===== src/rtl/seq_pattern_tx.sv =====
// rtl/seq_pattern_tx.sv - serial MSB-first pattern transmitter with repeat and idle-high gaps
//
// Loads a pattern of programmable length on i_start and shifts it out one
// bit per clock, repeated i_repeat+1 times with GAP idle-high cycles between
// repetitions. All outputs are registered from the next-state values.
//
// Ports:
//   clk        rising-edge clock
//   rst        synchronous active-high reset
//   i_start    start request (sampled only while idle)
//   i_pattern  pattern bits, active field i_pattern[len-1:0]
//   i_len      pattern length (0 = empty job, >WIDTH clamped to WIDTH)
//   i_repeat   repetitions minus one
//   i_stop     abort request (honoured while shifting or in a gap)
//   o_seq      serial data, 1 when not transmitting
//   o_valid    o_seq carries a pattern bit
//   o_busy     high in every state except idle
//   o_done     one-cycle completion pulse
//   o_aborted  one-cycle pulse alongside o_done when the job was stopped

module seq_pattern_tx #(
  parameter int WIDTH = 8,
  parameter int LEN_W = 4,
  parameter int CNT_W = 4,
  parameter int GAP   = 1
) (
  input  logic             clk,
  input  logic             rst,
  input  logic             i_start,
  input  logic [WIDTH-1:0] i_pattern,
  input  logic [LEN_W-1:0] i_len,
  input  logic [CNT_W-1:0] i_repeat,
  input  logic             i_stop,
  output logic             o_seq,
  output logic             o_valid,
  output logic             o_busy,
  output logic             o_done,
  output logic             o_aborted
);

  localparam logic [1:0] S_IDLE  = 2'd0;
  localparam logic [1:0] S_SHIFT = 2'd1;
  localparam logic [1:0] S_GAP   = 2'd2;
  localparam logic [1:0] S_DONE  = 2'd3;

  localparam int GAP_W = (GAP > 0) ? $clog2(GAP + 1) : 1;

  logic [1:0]       r_state;
  logic [WIDTH-1:0] r_pat;
  logic [LEN_W-1:0] r_len;
  logic [LEN_W-1:0] r_idx;
  logic [CNT_W-1:0] r_rep;
  logic [CNT_W-1:0] r_rep_cnt;
  logic [GAP_W-1:0] r_gap_cnt;
  logic             r_seq;
  logic             r_valid;
  logic             r_busy;
  logic             r_done;
  logic             r_aborted;

  logic [1:0]       w_state_nx;
  logic [WIDTH-1:0] w_pat_nx;
  logic [LEN_W-1:0] w_len_nx;
  logic [LEN_W-1:0] w_idx_nx;
  logic [CNT_W-1:0] w_rep_nx;
  logic [CNT_W-1:0] w_rep_cnt_nx;
  logic [GAP_W-1:0] w_gap_cnt_nx;
  logic             w_stop_hit;
  logic [LEN_W-1:0] w_len_clamp;
  logic [WIDTH-1:0] w_shift_nx;

  assign w_len_clamp = (int'(i_len) > WIDTH) ? LEN_W'(WIDTH) : i_len;

  // Bit selected for the next cycle; shifting avoids an index-width mismatch
  // between LEN_W and log2(WIDTH).
  assign w_shift_nx = w_pat_nx >> w_idx_nx;

  always_comb begin
    w_state_nx   = r_state;
    w_pat_nx     = r_pat;
    w_len_nx     = r_len;
    w_idx_nx     = r_idx;
    w_rep_nx     = r_rep;
    w_rep_cnt_nx = r_rep_cnt;
    w_gap_cnt_nx = r_gap_cnt;
    w_stop_hit   = 1'b0;

    case (r_state)
      S_IDLE: begin
        if (i_start) begin
          w_pat_nx     = i_pattern;
          w_len_nx     = w_len_clamp;
          w_rep_nx     = i_repeat;
          w_rep_cnt_nx = '0;
          if (w_len_clamp == '0) begin
            w_state_nx = S_DONE;
          end else begin
            w_idx_nx   = w_len_clamp - LEN_W'(1);
            w_state_nx = S_SHIFT;
          end
        end
      end

      S_SHIFT: begin
        if (i_stop) begin
          w_state_nx = S_DONE;
          w_stop_hit = 1'b1;
        end else if (r_idx == '0) begin
          // rep_cnt only advances while below rep, so it never wraps even
          // when rep is all-ones.
          if (r_rep_cnt < r_rep) begin
            w_rep_cnt_nx = r_rep_cnt + CNT_W'(1);
            if (GAP == 0) begin
              w_idx_nx   = r_len - LEN_W'(1);
              w_state_nx = S_SHIFT;
            end else begin
              w_gap_cnt_nx = GAP_W'(GAP - 1);
              w_state_nx   = S_GAP;
            end
          end else begin
            w_state_nx = S_DONE;
          end
        end else begin
          w_idx_nx = r_idx - LEN_W'(1);
        end
      end

      S_GAP: begin
        if (i_stop) begin
          w_state_nx = S_DONE;
          w_stop_hit = 1'b1;
        end else if (r_gap_cnt == '0) begin
          w_idx_nx   = r_len - LEN_W'(1);
          w_state_nx = S_SHIFT;
        end else begin
          w_gap_cnt_nx = r_gap_cnt - GAP_W'(1);
        end
      end

      default: begin
        // S_DONE: single cycle, start requests here are dropped
        w_state_nx = S_IDLE;
      end
    endcase
  end

  always_ff @(posedge clk) begin
    if (rst) begin
      r_state   <= S_IDLE;
      r_pat     <= '0;
      r_len     <= '0;
      r_idx     <= '0;
      r_rep     <= '0;
      r_rep_cnt <= '0;
      r_gap_cnt <= '0;
      r_seq     <= 1'b1;
      r_valid   <= 1'b0;
      r_busy    <= 1'b0;
      r_done    <= 1'b0;
      r_aborted <= 1'b0;
    end else begin
      r_state   <= w_state_nx;
      r_pat     <= w_pat_nx;
      r_len     <= w_len_nx;
      r_idx     <= w_idx_nx;
      r_rep     <= w_rep_nx;
      r_rep_cnt <= w_rep_cnt_nx;
      r_gap_cnt <= w_gap_cnt_nx;
      // Outputs are decoded from the next state so they line up with it.
      r_seq     <= (w_state_nx == S_SHIFT) ? w_shift_nx[0] : 1'b1;
      r_valid   <= (w_state_nx == S_SHIFT);
      r_busy    <= (w_state_nx != S_IDLE);
      r_done    <= (w_state_nx == S_DONE);
      r_aborted <= w_stop_hit;
    end
  end

  assign o_seq     = r_seq;
  assign o_valid   = r_valid;
  assign o_busy    = r_busy;
  assign o_done    = r_done;
  assign o_aborted = r_aborted;

endmodule


===== config.mk =====
export PLATFORM = asap7
export DESIGN_NAME = seq_pattern_tx
export DESIGN_NICKNAME = d
export VERILOG_FILES = /design/src/rtl/seq_pattern_tx.sv
export SDC_FILE = /design/constraint.sdc
export NUM_CORES = 1
export LEC_CHECK = 0
export ABC_AREA = 0
export BUFFER_PORTS_ARGS = -buffer_cell BUFx4_ASAP7_75t_R
export CORE_ASPECT_RATIO = 0.9
export CORE_UTILIZATION = 36
export CORNER = BC
export CTS_BUF_LIST = BUFx4_ASAP7_75t_R
export CTS_CLUSTER_DIAMETER = 20
export DETAILED_ROUTE_END_ITERATION = 8
export PLACE_DENSITY = 0.65
export REMOVE_ABC_BUFFERS = 1
export SLEW_MARGIN = 20
export SYNTH_ARGS = -nofsm -noshare
export SYNTH_HDL_FRONTEND = slang
export SYNTH_SLANG_ARGS = --single-unit

===== constraint.sdc =====
# times in ps, capacitances in fF
create_clock -name clk -period 539 [get_ports clk]
set_clock_uncertainty 20 [all_clocks]
set_input_delay 0 -clock clk [delete_from_list [all_inputs] [get_ports clk]]
set_output_delay 0 -clock clk [all_outputs]
set_load 0.5 [all_outputs]

==> results_dict.tcl, run 1 <==
set metrics [dict create \
    cts_tree "built" \
    drive_gt1_share_pct 52.1 \
    wl_m4_um 43 \
    layout.cell_area.non_filler_um2 35.0 \
    coreArea_um2 70.2 \
    ys_seq_area_share_pct 34.3 \
    worst-slew-pin-transition_ps 150 \
    max_freq_mhz 3140 \
    wl_per_cell_um 1.55 \
    vias 2152 \
    clock_sink_count 31 \
    final.min_clock_period_ps 318 \
    floorplan.io_pins 25 \
    yosys_register_bits 31 \
    power_frac_clock_pct 19.7 \
    switchingPower_mw 0.0888 \
    area_growth_pct 33.1 \
    vias_per_cell 6.15 \
    grt_pass1_wl_um 910 \
    class_of_the_tightest_hold_or_removal_check "input pin to flop" \
    outcome "finished, final reports clean" \
    p_sw_share_pct 32.3 \
    worst_path_arrival_ps 328 \
    clk_root_buffer_cell "BUFx4_ASAP7_75t_R" \
    die_outline_area_um2 111 \
    max_slew_vio_count 0 \
    cap_viol_max_count 0 \
    dpl.hpwl_um 368 \
    final-setup-viol-count 0 \
    fp.dieH_um 10.1 \
    timing.final.ws_setup_ps 221 \
    total_routed_length_um 543 \
    grt_start_max_net_pins 26 \
    synth_cell_types 32 \
    ant_nets 0 \
    total_placed_instance_area_um2 29.8 \
    gp_routability_congestion 0.547 \
    p_per_area_mw_per_mm2 7860 \
    worst_setup_hold_path_clk_slew_ps 15 \
    drt_first_iter_violations 26 \
    synth_area_um2 26.3 \
    power_report.internal_total_mw 0.186 \
    start_util_pct 37.5 \
    finalCoreUtilization_pct 49.9 \
    critPathRequiredTime_ps 549 \
    min_period_over_period_pct 59.0 \
    total_leakage_power_nw 21.6 \
    route.layer.m2.wl_um 216 \
    vias_in_the_first_global_route 2093 \
    cts_resized 0 \
    gr-usage-all-layers_pct 6.35 \
    postSynth.topFlopCell "DFFHQNx1_ASAP7_75t_R" \
    power.ir.vdd_worst_mv 1.57 \
    fp.dieW_um 11.0 \
    slew_headroom_pct 53.1 \
    fill_cells 376 \
    place_ws_ps 224 \
    synth_warnings 1 \
    cp-start-kind "flop" \
    synth_top_cell_area_share_pct 34.3 \
    synthesis.instances 206 \
    drc 0 \
    finish.net_count 312 \
    crit_fanout 10 \
    io_buffer_count 24 \
    critical_path_class "flop to flop" \
    rsz0062_at_grt "no" \
    m3_length_um 266 \
    biggest_area_contributors_in_the_synthesized_netlist "DFFHQNx1_ASAP7_75t_R, OA211x2_ASAP7_75t_R, AND2x2_ASAP7_75t_R, AND3x1_ASAP7_75t_R, INVx1_ASAP7_75t_R" \
    ctsHtreeMaxLevel 2 \
    hold_viol_final 0 \
    firstDrtPassIters 6 \
    overflow 0 \
    p_comb_share_pct 40.6 \
    sequential_share_of_power_pct 39.7 \
    cts_inserted_buffers 5 \
    rows 29 \
    synth_top_area_cell "DFFHQNx1_ASAP7_75t_R" \
    worst_skew_pair.late_latency_ps 41 \
    timing.critical_path.to_type "flop" \
    final.setup.tns_ps 0 \
    cts_max_path_buffers 2 \
    antennaDiodeCount 0 \
    post_synth.cell_area_avg_um2 0.128 \
    synth_async_sr_flop_share_pct 0 \
    design_power_total_mw 0.275 \
]
## final cells by class
type                       instances  area (µm²)  area share, %
inverter                          26        1.14           3.25
tap                               58        1.69           4.83
timing repair buffer              87        7.04           20.1
clock inverter                     2       0.117          0.333
multi-input combinational        141        15.5           44.2
sequential                        31        9.04           25.8
clock buffer                       5       0.510           1.46
## critical path: stages (launching register included)
cell,delay (ps)
DFFHQNx1_ASAP7_75t_R,61
INVx1_ASAP7_75t_R,27
MAJx2_ASAP7_75t_R,26
AOI221x1_ASAP7_75t_R,45
OA211x2_ASAP7_75t_R,53
OA211x2_ASAP7_75t_R,22
OR5x1_ASAP7_75t_R,35
NAND3x1_ASAP7_75t_R,14
## synthesized netlist by cell type (6+ instances only)
master and instances:
DFFHQNx1_ASAP7_75t_R 31, INVx1_ASAP7_75t_R 26, OA211x2_ASAP7_75t_R 16, AND2x2_ASAP7_75t_R 13, AND3x1_ASAP7_75t_R 13, AO21x1_ASAP7_75t_R 11
NAND2x1_ASAP7_75t_R 11, OR2x2_ASAP7_75t_R 11, NOR2x1_ASAP7_75t_R 8, BUFx2_ASAP7_75t_R 7, AOI21x1_ASAP7_75t_R 6, OA21x2_ASAP7_75t_R 6
## worst paths after layout
kind	end	slack [ps]	start	depth (start not counted)
max	o_seq	221	r_state[1]	7
min reg2reg	r_pat[7]	26	r_pat[7]	2
max reg2reg	o_seq	221	r_state[1]	7
min	r_rep[3]	0.4	i_repeat[3]	5
## flip-flops by register name, summed over array words and instances (netlist names)
signal     cells
o_aborted      1
o_busy         1
o_done         1
o_seq          1
o_valid        1
r_idx          4
r_len          4
r_pat          8
r_rep          4
r_rep_cnt      4
r_state        2
## what timing repair did
action                    in CTS  in global routing
setup buffers                  0                  0
hold endpoints to repair      29                  0
hold buffers                  63                  0
## metal layers
metal	global-route usage, %	vias up	share of wire, %
M5	1.78	0	3.1
M4	2.19	24	7.9
M6	0	0	0
M1	-	897	-
M7	0	-	0
M2	13.7	1109	40
M3	13.1	122	49
## cells in the final DEF (no fill, tap or decap), drive strengths merged
master	count
OAI21	1
INV	28
OR3	6
BUF	92
NOR2	8
OA211	16
AOI221	2
OR5	1
OA21	6
AOI22	5
NOR3	5
AO32	4
XOR2	2
AO221	1
AND2	14
AND4	5
AO31	1
NAND3	2
OR4	2
MAJ	1
NAND2	11
OR2	11
XNOR2	2
AO22	2
OA31	3
AOI21	6
AND3	13
DFFHQN	31
AO21	11
## kinds of logic after synthesis
group,Yosys count,share of synthesized area [%]
flops,31,34.3
xor+xnor,4,2.44
buf+inv,34,6.81
compound gates,58,27.2
fa+ha+maj,1,0.499
simple gates,78,28.7
## power by group through the flow
stage                     sequential (mW)  combinational, mW  clock [mW]
after floorplan                     0.111             0.0805           0
after global placement              0.112             0.0983           0
after detailed placement            0.112             0.0983           0
after CTS                           0.109              0.112      0.0550
after global routing                0.110              0.116      0.0571
final                               0.109              0.112      0.0542
## through the flow
stage	instances	hold WS, ps
3_5_place_dp	280	0.224
5_1_grt	350	0.294
2_1_floorplan	198	-25.3
6_report	350	0.444
4_1_cts	350	0.0387
3_3_place_gp	280	-0.126
Power figures use the tool's default switching activity.
==> run 2: changes to the inputs <==
--- a/config.mk
+++ b/config.mk
@@ -5,7 +5,7 @@
 export SDC_FILE = /design/constraint.sdc
 export NUM_CORES = 1
 export LEC_CHECK = 0
-export ABC_AREA = 0
+export ABC_AREA = 1
 export BUFFER_PORTS_ARGS = -buffer_cell BUFx4_ASAP7_75t_R
 export CORE_ASPECT_RATIO = 0.9
 export CORE_UTILIZATION = 36
@@ -13,7 +13,7 @@
 export CTS_BUF_LIST = BUFx4_ASAP7_75t_R
 export CTS_CLUSTER_DIAMETER = 20
 export DETAILED_ROUTE_END_ITERATION = 8
-export PLACE_DENSITY = 0.65
+export PLACE_DENSITY = 0.64
 export REMOVE_ABC_BUFFERS = 1
 export SLEW_MARGIN = 20
 export SYNTH_ARGS = -nofsm -noshare
==> constraint.sdc (replaced) <==
# times in ps, capacitances in fF
create_clock -name clk -period 310 [get_ports clk]
set_clock_uncertainty 20 [all_clocks]
set_input_delay 0 -clock clk [delete_from_list [all_inputs] [get_ports clk]]
set_output_delay 0 -clock clk [all_outputs]
set_load 0.5 [all_outputs]
==> run 2 against run 1 <==
Sequential share of layout area down 2.6 points. Fmax is 18% higher. Sequential power rose by 110%. Count of clock-buffer cells in the layout unchanged. Global-route usage is 0.38 points lower. Critical path depth increased by 3. Sequential cell count is the same. Hold slack better by 0.90 ps. Core utilization is 3.4 points lower. Final area up 11%. Total power increased by 140%. Critical path type unchanged. Largest cell class unchanged. Highest routed layer unchanged.
==> results_dict.tcl, run 2 <==
set metrics [dict create \
    synth_compound_area_share_pct 26.3 \
    timing.final.ws_setup_ps 39.6 \
    min_period_over_period_pct 87.2 \
    cp_slowest_cell "DFFHQNx1_ASAP7_75t_R" \
    vias_in_the_first_global_route 2146 \
    power_frac_clock_pct 15.2 \
    biggest_area_contributors_in_the_synthesized_netlist "DFFHQNx1_ASAP7_75t_R, NOR2x1_ASAP7_75t_R, NAND2x1_ASAP7_75t_R, AOI21x1_ASAP7_75t_R, OAI21x1_ASAP7_75t_R" \
    start_util_pct 36.5 \
    worst_setup_hold_path_clk_slew_ps 16 \
    fp.dieH_um 10.7 \
    dpl.hpwl_um 411 \
    worst_skew_pair.late_latency_ps 41 \
    p_sw_share_pct 41.2 \
    coreArea_um2 83.5 \
    synth_top_cell_area_share_pct 29.7 \
    worst-slew-pin-transition_ps 83.4 \
    final_cell_mix "BUFx2_ASAP7_75t_R, NOR2x1_ASAP7_75t_R, DFFHQNx1_ASAP7_75t_R" \
    area_growth_pct 27.7 \
    grt_pass1_wl_um 955 \
    holdWs_ps 1.34 \
    gr-usage-all-layers_pct 5.97 \
    drt_first_iter_violations 26 \
    class_of_the_tightest_hold_or_removal_check "input pin to flop" \
    cts_resized 0 \
    cap_viol_max_count 0 \
    power.ir.vdd_worst_mv 3.60 \
    rows 32 \
    critical_path.top_delay_family "flip-flops" \
    total_routed_length_um 578 \
    clk_root_buffer_cell "BUFx4_ASAP7_75t_R" \
    switchingPower_mw 0.267 \
    cp-start-kind "flop" \
    io_buffer_count 24 \
    synthesis.instances 253 \
    largest_register_ffs 8 \
    route.layer.m2.wl_um 248 \
    final_cells 400 \
    overflow 0 \
    ant_nets 0 \
    p_per_area_mw_per_mm2 16700 \
    wl_per_cell_um 1.45 \
    max_freq_mhz 3700 \
    worst_path_arrival_ps 282 \
    drive_gt1_share_pct 42.0 \
    yosys_register_bits 31 \
    sequential_share_of_power_pct 34.7 \
    wl_m4_um 39 \
    floorplan.io_pins 25 \
    p_comb_share_pct 50.0 \
    max_slew_vio_count 0 \
    final_common_cell "BUFx2_ASAP7_75t_R" \
    crit_path_max_incr_delay_ps 68 \
    ys_seq_area_share_pct 29.7 \
    postSynth.topFlopCell "DFFHQNx1_ASAP7_75t_R" \
    clock_sink_count 31 \
    synth_area_um2 30.4 \
    cts_max_path_buffers 2 \
    hold_viol_final 0 \
    yosys.area_share.xor_xnor_pct 2.63 \
    synthMostInstantiatedCell "NOR2x1_ASAP7_75t_R" \
    synth_async_sr_flop_share_pct 0 \
    timing.critical_path.cells "NAND3x1 > BUFx3 > NOR2x1 > BUFx2 > AO21x1 > AOI21x1 > OAI21x1 > AOI21x1 > OAI21x1 > NAND2x2" \
    vias_per_cell 5.73 \
    cts.repair_timing.setup_buffer_count 0 \
    post_synth.cell_area_avg_um2 0.120 \
    area_fraction_in_and_or_nand_and_nor_cells_after_synthesis_pct 31.1 \
    fp.dieW_um 11.7 \
    final.min_clock_period_ps 270 \
    finish.net_count 355 \
    critPathRequiredTime_ps 321 \
    grt_start_max_net_pins 23 \
    ctsHoldBuffers 59 \
    ctsHtreeMaxLevel 2 \
    finalCoreUtilization_pct 46.5 \
    gp_routability_congestion 0.536 \
    rsz0062_at_grt "no" \
    die_outline_area_um2 125 \
    power_report.internal_total_mw 0.381 \
    cell_total_after_placement 333 \
    place_ws_ps 52.8 \
    cts_tree "built" \
    cts_inserted_buffers 5 \
    outcome "finished, final reports clean" \
    synth_warnings 1 \
    vias 2292 \
    synth-adder-area-share_pct 0.862 \
    synth_cell_types 31 \
    synth_top_area_cell "DFFHQNx1_ASAP7_75t_R" \
    largest_family_of_logic_cells_by_synthesized_area "simple AND/OR/NAND/NOR gates" \
    route.top_layer_used "M5" \
    drc 0 \
    largest_register "r_pat" \
    timing.critical_path.to_type "flop" \
    critical_path_class "flop to flop" \
    worst-path-buf-inv 2 \
    total_leakage_power_nw 22.9 \
    firstDrtPassIters 2 \
    slew_headroom_pct 73.9 \
    final.setup.tns_ps 0 \
    synthTopCellsByCount "NOR2x1_ASAP7_75t_R, DFFHQNx1_ASAP7_75t_R, NAND2x1_ASAP7_75t_R" \
    final-setup-viol-count 0 \
    antennaDiodeCount 0 \
    m3_length_um 270 \
    crit_fanout 22 \
]
## run 2: cell types whose count changed after synthesis, sizes merged, moves of 10 or more
cell   previous run  this run
AND2             14         4
AOI21             6        19
NOR2              8        45
INV              26        37
NAND2            11        36
OA211            16         1
OAI21             1        15
OR2              11         0
## run 2: cells by family (layout without fill, tap and decap cells)
kind of cell	after synthesis	after routing
buffers and inverters	47	130
AO/OA/AOI/OAI	72	72
flip-flops	31	31
adder cells (fa/ha/maj)	2	2
XOR/XNOR	5	5
AND/OR/NAND/NOR	96	96
## run 2: area by class of cell
type	count	area [µm²]
Fill cell	448	44.6
Clock buffer	5	0.510
Multi-Input combinational cell	175	18.6
Clock inverter	3	0.190
Inverter	37	1.78
Sequential cell	31	9.04
Tap cell	64	1.87
Timing Repair Buffer	85	6.93
## run 2: routing by layer
layer,up-vias,track usage [%]
M5,0,1.77
M4,18,1.77
M3,81,11.6
M6,0,0
M7,-,0
M1,976,-
M2,1217,13.9
## run 2: power groups by stage
stage	Combinational [mW]	Clock, mW	Sequential [mW]
after floorplan	0.253	0	0.228
after global placement	0.300	0	0.231
after detailed placement	0.301	0	0.231
after CTS	0.325	0.101	0.225
after global routing	0.340	0.105	0.227
final	0.324	0.0988	0.225
## run 2: tightest hold or removal path: stages
cell and delay (ps):
BUFx2_ASAP7_75t_R 10, BUFx4_ASAP7_75t_R 18, NOR2x1_ASAP7_75t_R 8, BUFx2_ASAP7_75t_R 12, AO32x1_ASAP7_75t_R 12, BUFx2_ASAP7_75t_R 12
## run 2: stage by stage
step	power (mW)	instance area (µm²)
global route	0.672	38.9
floorplan	0.481	29.4
CTS	0.651	38.9
finish	0.648	38.9
global placement	0.531	33.9
detailed placement	0.532	33.9
## run 2: worst paths after layout
check / depth (start not counted) / endpoint / slack, ps / start
setup reg to reg: 10 / o_seq / 40 / r_state[1]
setup / recovery: 10 / o_seq / 40 / r_state[1]
hold reg to reg: 2 / r_pat[6] / 26 / r_pat[6]
hold / removal: 6 / r_len[2] / 1 / rst
